**src/rtl/flasher_pkg.sv**
```systemverilog
// Shared definitions for the multi-channel LED flasher: channel mode encoding.
package flasher_pkg;

   typedef enum logic [1:0] {
      MODE_OFF     = 2'd0,
      MODE_ON      = 2'd1,
      MODE_BLINK   = 2'd2,
      MODE_BREATHE = 2'd3
   } mode_t;

   // Only BLINK and BREATHE advance the per-channel rate counter.
   function automatic logic is_rate_mode(input mode_t mode);
      return (mode == MODE_BLINK) || (mode == MODE_BREATHE);
   endfunction

endpackage

```
**src/rtl/led_channel.sv**
```systemverilog
// One LED channel: config load, rate counter, blink bit, breathe level/direction, PWM compare.
module led_channel
   import flasher_pkg::*;
#(
   parameter int RATE_BITS = 8,
   parameter int PWM_BITS  = 8
) (
   input  logic                 refclk,
   input  logic                 reset,
   input  logic                 load,
   input  logic [1:0]           cfg_mode,
   input  logic [RATE_BITS-1:0] cfg_period,
   input  logic                 tick,
   input  logic [PWM_BITS-1:0]  pwm_cnt,
   output logic                 led
);

   localparam logic [PWM_BITS-1:0] LEVEL_MAX = '1;

   mode_t                mode;
   logic [RATE_BITS-1:0] period;
   logic [RATE_BITS-1:0] rate_cnt;
   logic [RATE_BITS-1:0] last_cnt;
   logic                 blink_bit;
   logic [PWM_BITS-1:0]  level;
   logic                 dir_down;
   logic                 step;

   // A programmed period of 0 behaves exactly like 1.
   assign last_cnt = (period == '0) ? '0 : period - RATE_BITS'(1);
   assign step     = tick && is_rate_mode(mode) && (rate_cnt == last_cnt);

   // NOTE: state registers use non-blocking assignments so every channel samples
   // the same pre-edge values of tick and pwm_cnt; blocking here would create ordering races.
   always_ff @(posedge refclk) begin
      if (reset) begin
         mode      <= MODE_OFF;
         period    <= '0;
         rate_cnt  <= '0;
         blink_bit <= 1'b0;
         level     <= '0;
         dir_down  <= 1'b0;
      end else if (load) begin
         // A config write wins over a tick landing on the same edge.
         mode      <= mode_t'(cfg_mode);
         period    <= cfg_period;
         rate_cnt  <= '0;
         blink_bit <= 1'b0;
         level     <= '0;
         dir_down  <= 1'b0;
      end else if (tick && is_rate_mode(mode)) begin
         if (rate_cnt == last_cnt) begin
            rate_cnt <= '0;
         end else begin
            rate_cnt <= rate_cnt + RATE_BITS'(1);
         end

         if (step && (mode == MODE_BLINK)) begin
            blink_bit <= ~blink_bit;
         end

         // Triangle fade: turn around at either end instead of wrapping.
         if (step && (mode == MODE_BREATHE)) begin
            if (!dir_down) begin
               if (level == LEVEL_MAX) begin
                  dir_down <= 1'b1;
                  level    <= level - PWM_BITS'(1);
               end else begin
                  level    <= level + PWM_BITS'(1);
               end
            end else begin
               if (level == '0) begin
                  dir_down <= 1'b0;
                  level    <= level + PWM_BITS'(1);
               end else begin
                  level    <= level - PWM_BITS'(1);
               end
            end
         end
      end
   end

   // NOTE: led gets a default before the case so no path leaves it unassigned (no latch).
   always_comb begin
      led = 1'b0;
      case (mode)
         MODE_ON:      led = 1'b1;
         MODE_BLINK:   led = blink_bit;
         MODE_BREATHE: led = (level > pwm_cnt);
         default:      led = 1'b0;
      endcase
   end

endmodule

```
**src/rtl/multi_led_flasher.sv**
```systemverilog
// Multi-channel LED flasher top: shared tick prescaler, PWM counter, config decode and LED output register.
module multi_led_flasher
   import flasher_pkg::*;
#(
   parameter int CLOCK_FREQUENCY = 12_000_000,
   parameter int TICK_FREQUENCY  = 1_000,
   parameter int NUM_CH          = 4,
   parameter int RATE_BITS       = 8,
   parameter int PWM_BITS        = 8,
   localparam int CH_BITS        = (NUM_CH > 1) ? $clog2(NUM_CH) : 1
) (
   input  logic                 refclk,
   input  logic                 reset,
   input  logic                 cfg_valid,
   output logic                 cfg_ready,
   input  logic [CH_BITS-1:0]   cfg_ch,
   input  logic [1:0]           cfg_mode,
   input  logic [RATE_BITS-1:0] cfg_period,
   output logic                 o_tick,
   output logic [NUM_CH-1:0]    o_led
);

   localparam int DIV        = CLOCK_FREQUENCY / TICK_FREQUENCY;
   localparam int PRESC_BITS = (DIV > 1) ? $clog2(DIV) : 1;

   if (DIV < 2) begin : g_div_check
      $error("multi_led_flasher: CLOCK_FREQUENCY/TICK_FREQUENCY must be at least 2");
   end
   if ((NUM_CH < 1) || (NUM_CH > 16)) begin : g_num_ch_check
      $error("multi_led_flasher: NUM_CH must be in 1..16");
   end

   logic [PRESC_BITS-1:0] presc_cnt;
   logic [PWM_BITS-1:0]   pwm_cnt;
   logic [NUM_CH-1:0]     led_next;
   logic                  accept;

   assign accept = cfg_valid && cfg_ready;

   always_ff @(posedge refclk) begin
      if (reset) begin
         presc_cnt <= '0;
         o_tick    <= 1'b0;
      end else if (presc_cnt == PRESC_BITS'(DIV - 1)) begin
         presc_cnt <= '0;
         o_tick    <= 1'b1;
      end else begin
         presc_cnt <= presc_cnt + PRESC_BITS'(1);
         o_tick    <= 1'b0;
      end
   end

   // The PWM frame wraps naturally at 2^PWM_BITS.
   always_ff @(posedge refclk) begin
      if (reset) begin
         pwm_cnt   <= '0;
         cfg_ready <= 1'b0;
         o_led     <= '0;
      end else begin
         pwm_cnt   <= pwm_cnt + PWM_BITS'(1);
         cfg_ready <= 1'b1;
         o_led     <= led_next;
      end
   end

   // Out-of-range channel numbers match no channel and are dropped.
   for (genvar i = 0; i < NUM_CH; i++) begin : g_ch
      logic load;
      assign load = accept && (cfg_ch == CH_BITS'(i));

      led_channel #(
         .RATE_BITS (RATE_BITS),
         .PWM_BITS  (PWM_BITS)
      ) u_channel (
         .refclk     (refclk),
         .reset      (reset),
         .load       (load),
         .cfg_mode   (cfg_mode),
         .cfg_period (cfg_period),
         .tick       (o_tick),
         .pwm_cnt    (pwm_cnt),
         .led        (led_next[i])
      );
   end

endmodule

```
**config.mk**
```make
export PLATFORM = asap7
export DESIGN_NAME = multi_led_flasher
export DESIGN_NICKNAME = d
export VERILOG_FILES = /design/src/rtl/flasher_pkg.sv /design/src/rtl/led_channel.sv /design/src/rtl/multi_led_flasher.sv
export SDC_FILE = /design/constraint.sdc
export NUM_CORES = 1
export LEC_CHECK = 0
export ABC_CLOCK_PERIOD_IN_PS = 260
export BUFFER_PORTS_ARGS = -buffer_cell BUFx2_ASAP7_75t_R
export CAP_MARGIN = 20
export CELL_PAD_IN_SITES_DETAIL_PLACEMENT = 0
export CELL_PAD_IN_SITES_GLOBAL_PLACEMENT = 1
export CORE_MARGIN = 1.2
export CORE_UTILIZATION = 51
export CORNER = BC
export CTS_BUF_LIST = BUFx16f_ASAP7_75t_R
export DETAILED_ROUTE_END_ITERATION = 12
export PLACE_DENSITY = 0.91
export SLEW_MARGIN = 5
export SYNTH_ARGS = -nofsm -noshare
export SYNTH_HDL_FRONTEND = slang
export SYNTH_HIERARCHICAL = 1
export SYNTH_MINIMUM_KEEP_SIZE = 0
export SYNTH_SLANG_ARGS = --single-unit
```
**constraint.sdc**
```tcl
# times in ps, capacitances in fF
create_clock -name refclk -period 260 [get_ports refclk]
set_clock_uncertainty 10 [all_clocks]
set_input_delay 65 -clock refclk [delete_from_list [all_inputs] [get_ports refclk]]
set_output_delay 65 -clock refclk [all_outputs]
set_load 1 [all_outputs]
```
==> qor.csv, run 1 <==
stage,metric,value,unit
status,status,finished clean,
clocking,root_buffer,BUFx16f,
pwr,swShare,0.267,
setup_path,cp_common_cell,OR3x1,
clocking,clock_sinks,140,
pwr,pwr-share-seq,0.390,
drt,vias,9737,
timing,rsz0062_at_grt,true,
setup_path,endpoint_kind,register,
clocking,cts_tree,done,
setup_path,cp.buffers_inverters,1,
clocking,worstSkewPairLatency,51,ps
floorplanning,pin_count,21,
synthesis,syn_avg_cell_area,0.127,um2
floorplanning,die-height,18.8,um
finish,final_area,152,um2
timing,tightest_slew,69.5,ps
global_route,grt_max_degree,21,
finish,n_antenna_cell,0,
setup_path,max_stage_delay,51,ps
clocking,clkTransAtPathRegs,10,ps
synthesis,synth-main-ff-cell,DFFHQNx1,
floorplanning,rows,60,
drt,routed_via_density,7.64,
pwr,p_leak,113,nW
finish,drive_gt1_frac,0.399,
pwr,power_density,14200,nW/um2
global_route,grt_pass1_vias,8807,
clocking,clk_path_buf_depth,2,
drt,drtIter0Drc,237,
finish,nets,1157,
setup_path,cp-start-kind,register,
placed_design,place_hpwl,1.92,mm
global_route,grt-ovfl-total,0,
synthesis,yosys.area.top_type,DFFHQNx1,
drt,post-route-drc-count,0,
timing,finalWorstSetupSlack,2.40,ps
floorplanning,initial_core_util,0.518,
synthesis,ys_ff_latch,140,
pwr,total_power,2.15,mW
pwr,pwr-share-comb,0.124,
floorplanning,core_area,265,um2
timing,period_share,0.991,
drt,wl_per_cell,1.99,um
clocking,cts_buffers,17,
finish,final_util,0.573,
setup_path,cpMaxStageDelayCell,DFFHQNx2,
synthesis,synth_cell_types,40,
timing,final-max-slew-violation-count,0,
drt,routed_wl,2.54,mm
synthesis,synth-async-reset-ratio,0,
min_path,hold_path_class,input pin to register,
timing,timing.final.hold_violations,0,
pwr,clkPwrFrac,0.486,
job,maxCapViolCount,0,
setup_path,cp_top_family,simple AND/OR/NAND/NOR gates,
setup_path,r2r_slack,2,ps
finish,fill_cells,1304,
pwr,netSwitchingPower,0.574,mW
drt,final_antenna_net_count,0,
placed_design,place_ws,1.76,ps
synthesis,synth_common_cells,"DFFHQNx1 (140), INVx1 (91), NAND2x1 (85)",
placed_design,io_buffers,20,
synthesis,synth_most_common_cell,DFFHQNx1,
synthesis,synthTopCellsByArea,"DFFHQNx1 (30%), NAND2x1 (5.4%), OA21x2 (4.8%)",
clocking,htree_levels,4,
finish,layout-area-overhead-vs-synth,10.6,%
pwr,ir_drop,0.00852,V
setup_path,crit_chain,BUFx6f > XNOR2x1 > NOR2x1 > OR3x1 > OR3x1 > OR5x2 > OR3x1 > AOI211x1,
setup_path,crit_required,284,ps
synthesis,synth_warnings,36,
global_route,grt_pass1_wl,4.17,mm
floorplanning,die_area,354,um2
placed_design,placed_area,144,um2
placed_design,place_congestion,0.561,
synthesis,yosysSeqAreaShare,0.297,
pwr,p_int,1.58,mW
setup_path,crit_fanout,6,
synthesis,yosys.area.top_type_share,0.297,
setup_path,arrival,282,ps
synthesis,synth_cells,1077,
synthesis,synth_area,137,um2
global_route,grtUsageTotal,0.0892,
timing,finalSetupViolCount,0,
timing,slew_headroom,0.783,
timing,period_minus_slack,258,ps
floorplanning,dieWidth,18.8,um
clocking,cts_hold_buffers,0,
timing,timing.fmax,3880,MHz
drt,dr.pass1.iters,4,
setup_path,critical_path_class,register to register,
synthesis,syn_nets,1092,
## per-layer routing
layer,global-route usage,wire [um],vias up
M1,-,-,3910
M2,0.215,1010,5360
M3,0.181,1270,451
M4,0.0217,229,16
M5,0.0146,21,0
M6,0,0,0
M7,0,0,-
## logic make-up after synthesis
family,synth area share
AOI/OAI and AO/OA,0.238
xor gates and xnor gates,0.0866
buffers and inverters,0.0686
DFF,0.297
and+or+nand+nor,0.310
## cell usage in the layout, fill, tap and decap left out, drive strengths merged, types with 4 or more instances in the layout
master,netlist,layout
AO21,53,53
OR4,33,33
OR2,22,22
INV,91,104
OR3,52,52
NOR2,52,52
OA211,38,38
OA222,4,4
NAND2,89,89
XNOR2,46,46
OR5,10,10
AO221,8,8
AO22,8,8
OAI22,4,4
NAND3,8,8
DFFHQN,140,140
BUF,59,122
AO31,8,8
AND5,12,12
OA22,4,4
AND3,77,77
AND2,43,43
NOR3,12,12
XOR2,27,27
OAI21,53,53
OA21,64,64
AOI211,8,8
AOI21,28,28
AND4,23,23
## sequential cells by signal (all words and copies together) (netlist names)
| signal | cells |
|---|---|
| cfg_ready | 1 |
| g_ch.u_channel/mode | 8 |
| g_ch.u_channel/dir_down | 4 |
| g_ch.u_channel/period | 32 |
| g_ch.u_channel/rate_cnt | 32 |
| o_tick | 1 |
| pwm_cnt | 8 |
| o_led | 4 |
| presc_cnt | 14 |
| g_ch.u_channel/level | 32 |
| g_ch.u_channel/blink_bit | 4 |
## cell type report
cell class / count / area, um2 / area share
multi-input cells: 787 / 87.3 / 0.575
flip-flops and latches: 140 / 41.0 / 0.270
repair buffers: 105 / 9.24 / 0.0609
clock buffers: 17 / 5.45 / 0.0359
inverters: 91 / 3.98 / 0.0262
well taps: 120 / 3.50 / 0.0230
clock inverters: 14 / 1.40 / 0.00922
## tightest hold or removal path, stage by stage
cell	delay, ps
BUFx2	15
NAND2x1	8
OA21x2	13
NOR2x1	6
## worst paths after layout
kind,from,to,depth (start not counted)
setup / recovery,g_ch[1].u_channel/period[0],g_ch[1].u_channel/level[7],8
hold / removal,cfg_period[6],g_ch[0].u_channel/period[6],4
setup reg to reg,g_ch[1].u_channel/period[0],g_ch[1].u_channel/level[7],8
hold reg to reg,presc_cnt[4],presc_cnt[4],2
## through the flow
stage	TNS (ps)	std cells	hold slack, ps
after floorplan	0	1077	34.7
final	0	1274	35.5
after global placement	0	1240	35.9
after global routing	-3.36	1274	34.7
after detailed placement	0	1240	37.5
after CTS	0	1271	35.6
## power groups by stage
stage | combinational, mW | sequential [mW] | clock (mW)
2_1_floorplan | 0.240 | 0.860 | 0
3_3_place_gp | 0.259 | 0.861 | 0
3_5_place_dp | 0.261 | 0.861 | 0
4_1_cts | 0.261 | 0.839 | 1.05
5_1_grt | 0.278 | 0.838 | 1.08
6_report | 0.267 | 0.838 | 1.05
## timing repair
item,in CTS,in global routing
gates resized for setup,0,21
endpoints found under the hold margin,0,0
setup buffers,0,3
setup endpoints to repair,0,27
(Power assumes the default switching activity.)
==> run 2, diff against run 1 <==
- CORE_MARGIN: 1.2 -> 1
- PLACE_DENSITY: 0.91 -> 0.81
==> run 2 against run 1 <==
Total power is 1.5% higher. Sequential power about the same. Combinational power about the same. Clock-buffer cell count stayed put. Cell area is 0.64% higher. Wire length rose by 0.71%. Sequential share of layout area is 0.21 points lower. Via count is 1.6% lower. Highest routed layer unchanged. Critical path type unchanged. Die area is 4.2% lower.
==> qor.csv, run 2 (synthesized netlist as in run 1, its figures left out) <==
stage,metric,value,unit,change
status,status,finished clean,,
clocking,cts_hold_buffers,0,,unchanged
timing,finalSetupViolCount,0,,unchanged
floorplanning,die_area,339,um2,-4.2%
pwr,p_leak,114,nW,+0.36%
pwr,power_density,14300,nW/um2,+0.80%
min_path,hold_path_class,register to register,,
placed_design,place_congestion,0.572,,+2.1%
floorplanning,initial_core_util,0.518,,unchanged
drt,dr.pass1.iters,4,,unchanged
timing,whs,36.8,ps,+1.30 ps
timing,final-max-slew-violation-count,0,,unchanged
drt,final_antenna_net_count,0,,unchanged
timing,finalWorstSetupSlack,4.62,ps,+2.22 ps
placed_design,placedCellCount,1247,,+0.56%
setup_path,crit_required,290,ps,+6 ps
finish,drive_gt1_frac,0.400,,about the same
drt,routed_wl,2.56,mm,+0.71%
placed_design,io_buffers,20,,unchanged
setup_path,arrival,286,ps,+4 ps
floorplanning,rows,60,,unchanged
pwr,ir_drop,0.0106,V,+24%
global_route,grt_max_degree,21,,unchanged
setup_path,cp-start-kind,register,,
finish,n_antenna_cell,0,,unchanged
placed_design,place_ws,4.33,ps,+2.57 ps
job,maxCapViolCount,0,,unchanged
setup_path,r2r_slack,5,ps,+2 ps
drt,wl_per_cell,1.99,um,+0.16%
global_route,grt-ovfl-total,0,,unchanged
global_route,grt_pass1_wl,4.10,mm,-1.8%
clocking,root_buffer,BUFx16f,,
setup_path,critical_path_class,register to register,,
finish,final_common_cell,DFFHQNx1,,
clocking,cts_tree,done,,
finish,largest_registers,"g_ch.u_channel/level (32), g_ch.u_channel/period (32), g_ch.u_channel/rate_cnt (32)",,
timing,period_minus_slack,255,ps,-2.22 ps
global_route,grt_pass1_vias,8563,,-2.8%
finish,layout-area-overhead-vs-synth,11.3,%,
finish,nets,1163,,+0.52%
timing,rsz0062_at_grt,true,,
clocking,cts_buffers,17,,unchanged
setup_path,endpoint_kind,register,,
drt,routed_via_density,7.48,,-2.2%
timing,slew_headroom,0.779,,-0.00394
drt,drtIter0Drc,220,,-7.2%
drt,post-route-drc-count,0,,unchanged
timing,timing.final.hold_violations,0,,unchanged
clocking,clkTransAtPathRegs,12,ps,+2 ps
finish,fill_cells,1422,,+9.0%
clocking,worstSkewPairLatency,50,ps,-2 ps
floorplanning,pin_count,21,,unchanged
clocking,htree_levels,4,,unchanged
finish,most-common-layout-cells,"DFFHQNx1 (132), INVx1 (91), BUFx3 (87), NAND2x1 (85), OA21x2 (64)",,
floorplanning,die-height,18.4,um,-2.1%
finish,final_util,0.577,,+0.00369
setup_path,crit_fanout,6,,unchanged
finish,finalNonFillerCells,1281,,+0.55%
clocking,clock_sinks,140,,unchanged
placed_design,place_hpwl,1.93,mm,+0.40%
global_route,grtUsageTotal,0.0910,,+0.00182
floorplanning,dieWidth,18.4,um,-2.1%
drt,vias,9577,,-1.6%
timing,tightest_slew,70.7,ps,+1.26 ps
timing,period_share,0.982,,-0.00854
clocking,clk_path_buf_depth,2,,unchanged
timing,timing.fmax,3920,MHz,+0.87%
floorplanning,core_area,265,um2,unchanged
## run 2: worst max-delay path, cell delays in order, from the launching register on
cell and delay [ps]:
DFFHQNx2 49, BUFx4f 20, XNOR2x1 19, NOR2x1 9, OR3x1 26, OR3x1 23, OR5x1 38, BUFx6f 17
OR3x1 20, AND3x1 12
## run 2: what timing repair did
| action | CTS | global route |
|---|---|---|
| pin swaps | 1 | 4 |
| resized for setup | 0 | 16 |
| setup buffers | 0 | 2 |
| endpoints found under the setup margin | 1 | 20 |
## run 2: per-stage QoR
step	power (mW)	TNS (ps)	instance area, um2
floorplan	1.10	0	137
global placement	1.12	0	145
detailed placement	1.12	0	145
CTS	2.19	0	152
global route	2.23	-3.96	153
finish	2.18	0	153
## run 2: final timing paths
kind | start | endpoint | cells past startpoint
worst max-delay path | g_ch[2].u_channel/period[0] | g_ch[2].u_channel/level[0] | 9
worst min-delay path | presc_cnt[13] | presc_cnt[13] | 2
worst max register to register | g_ch[2].u_channel/period[0] | g_ch[2].u_channel/level[0] | 9
worst min register to register | presc_cnt[13] | presc_cnt[13] | 2
## run 2: where the power goes
group	internal, mW	switching, mW
Sequential	0.827	0.0101
Clock	0.636	0.440
Combinational	0.119	0.148
Total	1.58	0.599
## run 2: cell type report
type / count / area, um2 / share of cell area
multi-input combinational: 787 / 87.3 / 0.571
timing repair buffer: 111 / 9.62 / 0.0630
clock inverter: 15 / 2.07 / 0.0135
sequential: 140 / 40.9 / 0.268
clock buffer: 17 / 5.45 / 0.0357
inverter: 91 / 3.98 / 0.0260
tap: 120 / 3.50 / 0.0229
## run 2: routing by layer
layer	global-route usage	routed length (um)	vias up
M6	0	0	0
M1	-	-	3926
M2	0.222	1080	5248
M4	0.0214	183	30
M7	0	0	-
M3	0.185	1270	373
M5	0.0140	28	0
==> run 3, diff against run 2 <==
- ABC_AREA: unset -> 1
- PLACE_DENSITY: 0.81 -> 0.8
==> run 3 against run 2 <==
Final cell count increased by 16%. Global-route usage decreased by 0.067 points. Setup slack improved by 0.88 ps. Combinational power increased by 56%. Wire length increased by 10%. Sequential power increased by 1%. Critical path depth increased by 3. Area after synthesis increased by 18%. Flip-flop and latch count unchanged. Critical path type unchanged.
==> qor.csv, run 3 <==
stage,metric,value,unit,change
status,status,finished clean,,
finish,drive_gt1_frac,0.327,,-0.0727
drt,drtIter0Drc,172,,-22%
placed_design,placed_area,170,um2,+17%
placed_design,place_congestion,0.563,,-1.7%
synthesis,synth_cell_types,38,,-5.0%
clocking,cts_buffers,17,,unchanged
drt,final_antenna_net_count,0,,unchanged
clocking,clk_path_buf_depth,2,,unchanged
timing,finalSetupViolCount,0,,unchanged
synthesis,synth_common_cells,"NOR2x1 (167), INVx1 (160), DFFHQNx1 (140)",,
setup_path,critPathLaunch,g_ch[3].u_channel/period[3],,
synthesis,synth_compound_gate_area_share,0.200,,-0.0372
synthesis,synth_cells,1263,,+17%
pwr,pwr-share-comb,0.170,,+0.047
pwr,netSwitchingPower,0.725,mW,+21%
finish,final_common_cell,NOR2x1,,
setup_path,reg2reg_from,g_ch[3].u_channel/period[3],,
global_route,grt_pass1_wl,4.55,mm,+11%
synthesis,synth_area,161,um2,+18%
setup_path,cpMaxStageDelayCell,DFFHQNx2,,
setup_path,cp.buffers_inverters,1,,-1
setup_path,endpoint_kind,register,,
placed_design,place_hpwl,2.15,mm,+12%
finish,finalNonFillerCells,1491,,+16%
pwr,p_int,1.74,mW,+10%
synthesis,yosysSeqAreaShare,0.253,,-0.0444
global_route,grt-ovfl-total,0,,unchanged
setup_path,cp_top_family,simple AND/OR/NAND/NOR gates,,
floorplanning,rows,65,,+8.3%
floorplanning,core_area,311,um2,+17%
setup_path,r2r_end,g_ch[3].u_channel/level[0],,
pwr,p_leak,126,nW,+11%
setup_path,critical_path_class,register to register,,
pwr,pwr-share-seq,0.344,,-0.040
global_route,grtUsageTotal,0.0903,,-0.000674
pwr,swShare,0.294,,+0.0195
timing,timing.final.hold_violations,0,,unchanged
floorplanning,dieWidth,19.8,um,+7.5%
synthesis,syn_avg_cell_area,0.128,um2,+0.24%
pwr,ir_drop,0.00828,V,-22%
placed_design,placedCellCount,1452,,+16%
setup_path,reg2regPathDepth,12,,+3
clocking,cts_hold_buffers,0,,unchanged
clocking,clkTransAtPathRegs,12,ps,about the same
drt,routed-wl-m3,1.40,mm,+10%
min_path,hold_path_class,input pin to register,,
finish,final_area,180,um2,+18%
pwr,clkPwrFrac,0.486,,-0.008
synthesis,synthSimpleGateAreaFrac,0.396,,+0.0861
setup_path,crit_required,287,ps,-3 ps
finish,largest_registers,"g_ch.u_channel/level (32), g_ch.u_channel/period (32), g_ch.u_channel/rate_cnt (32)",,
drt,vias,10200,,+6.7%
synthesis,synth_comb_area_leader,simple AND/OR/NAND/NOR gates,,
synthesis,synth_warnings,36,,unchanged
finish,most-common-layout-cells,"NOR2x1 (167), INVx1 (160), NAND2x1 (132), DFFHQNx1 (131), OAI21x1 (95)",,
job,maxCapViolCount,0,,unchanged
clocking,cts_tree,done,,
clocking,worstSkewPairLatency,48,ps,about the same
timing,timing.fmax,3930,MHz,+0.35%
timing,rsz0062_at_grt,true,,
clocking,root_buffer,BUFx16f,,
synthesis,yosys.area_share.xor_xnor,0.0806,,-0.00597
setup_path,cp-start-kind,register,,
synthesis,synth-main-ff-cell,DFFHQNx1,,
timing,period_share,0.979,,-0.00339
min_path,min_delay_path_depth,2,,unchanged
pwr,power_density,13700,nW/um2,-4.1%
drt,post-route-drc-count,0,,unchanged
min_path,hold_end,g_ch[3].u_channel/period[4],,
setup_path,max_stage_delay,51,ps,+2 ps
timing,period_minus_slack,255,ps,-0.880 ps
global_route,grt_pass1_vias,9443,,+10%
drt,routed_via_density,6.86,,-8.3%
synthesis,synth-async-reset-ratio,0,,unchanged
global_route,grt_max_degree,17,,-19%
timing,final-max-slew-violation-count,0,,unchanged
min_path,hp-start,cfg_period[4],,
floorplanning,initial_core_util,0.519,,+0.00122
setup_path,crit_fanout,10,,+4
synthesis,synth_fa_ha_area_frac,0.00325,,+0.00325
synthesis,syn_nets,1278,,+17%
floorplanning,die_area,391,um2,+16%
drt,routed_wl,2.82,mm,+10%
floorplanning,die-height,19.8,um,+7.5%
drt,dr.pass1.iters,4,,unchanged
synthesis,yosys.area.top_type,DFFHQNx1,,
drt,route.m4.wl,165,um,-9.8%
timing,tightest_slew,91.3,ps,+20.5 ps
clocking,htree_levels,4,,unchanged
finish,layout-area-overhead-vs-synth,11.7,%,
timing,slew_headroom,0.715,,-0.0641
setup_path,arrival,281,ps,-4 ps
synthesis,synth_most_common_cell,NOR2x1,,
placed_design,io_buffers,20,,unchanged
timing,tns,0,ps,unchanged
synthesis,yosys.area.top_type_share,0.253,,-0.0444
clocking,clock_sinks,140,,unchanged
setup_path,r2r_slack,5,ps,about the same
synthesis,ys_ff_latch,140,,unchanged
drt,wl_per_cell,1.89,um,-5.1%
setup_path,crit_chain,NAND2x2 > NOR2x2 > NAND3x2 > NAND2x2 > NAND2x1 > NAND2x1 > INVx2 > NAND2x2 > NOR2x2 > NAND3x2 > AND2x4 > NOR2x2,,
floorplanning,pin_count,21,,unchanged
finish,n_antenna_cell,0,,unchanged
finish,nets,1363,,+17%
drt,drt-m2-wl,1.23,mm,+14%
synthesis,synthTopCellsByArea,"DFFHQNx1 (25%), NOR2x1 (9.1%), NAND2x1 (7.3%)",,
-- run 3: worst reg2reg max path, stage delays in order, from the launching register on --
cell	delay (ps)
DFFHQNx2	51
NAND2x2	16
NOR2x2	13
NAND3x2	23
NAND2x2	15
NAND2x1	12
NAND2x1	12
INVx2	9
NAND2x2	8
NOR2x2	15
NAND3x2	24
AND2x4	27
NOR2x2	7
-- run 3: cell type report --
class	instances	area, um2
well taps	130	3.79
fillers	1622	131
clock inverters	12	2.60
repair buffers	89	7.49
inverters	178	8.30
flip-flops and latches	140	41.0
multi-input cells	922	111
clock buffers	20	6.42
-- run 3: what timing repair did --
action,4_1_cts,5_1_grt
resized for setup,0,14
setup endpoints to repair,0,37
setup buffers,0,4
-- run 3: cells by family after synthesis --
family,count (synthesis)
AO/OA/AOI/OAI,283
AND/OR/NAND/NOR,552
XOR/XNOR,80
adder cells (fa/ha/maj),4
buffers and inverters,204
flip-flops,140
-- run 3: worst max-delay path by stage --
stage	end	slack [ps]	cells after the start
2_1_floorplan	g_ch[0].u_channel/level[2]	12	11
3_3_place_gp	g_ch[1].u_channel/level[0]	5	11
3_5_place_dp	g_ch[1].u_channel/level[2]	3	11
4_1_cts	g_ch[0].u_channel/level[2]	5	11
5_1_grt	g_ch[0].u_channel/level[5]	-3	11
6_report	g_ch[3].u_channel/level[0]	5	12
-- run 3: stage by stage --
| step | setup WS, ps | utilization | hold WS (ps) | power [mW] |
|---|---|---|---|---|
| 2_1_floorplan | 12.3 | - | 33.6 | 1.24 |
| 3_3_place_gp | 5.34 | 0.546 | 34.7 | 1.28 |
| 3_5_place_dp | 3.49 | 0.546 | 35.1 | 1.28 |
| 4_1_cts | 4.69 | 0.575 | 24.2 | 2.47 |
| 5_1_grt | -2.97 | 0.580 | 24.4 | 2.52 |
| 6_report | 5.50 | 0.580 | 26.9 | 2.47 |
-- run 3: power by group through the flow --
stage	logic [mW]	registers [mW]	clock network, mW
floorplan	0.364	0.873	0
global placement	0.411	0.871	0
detailed placement	0.413	0.871	0
CTS	0.415	0.848	1.21
global route	0.436	0.848	1.24
finish	0.419	0.848	1.20
-- run 3: per-layer routing --
| layer | vias up | track usage | share of wire |
|---|---|---|---|
| M7 | - | 0 | 0 |
| M6 | 0 | 0 | 0 |
| M5 | 0 | 0.0191 | 0.011 |
| M4 | 22 | 0.0152 | 0.058 |
| M3 | 296 | 0.180 | 0.50 |
| M2 | 5686 | 0.224 | 0.43 |
| M1 | 4219 | - | - |
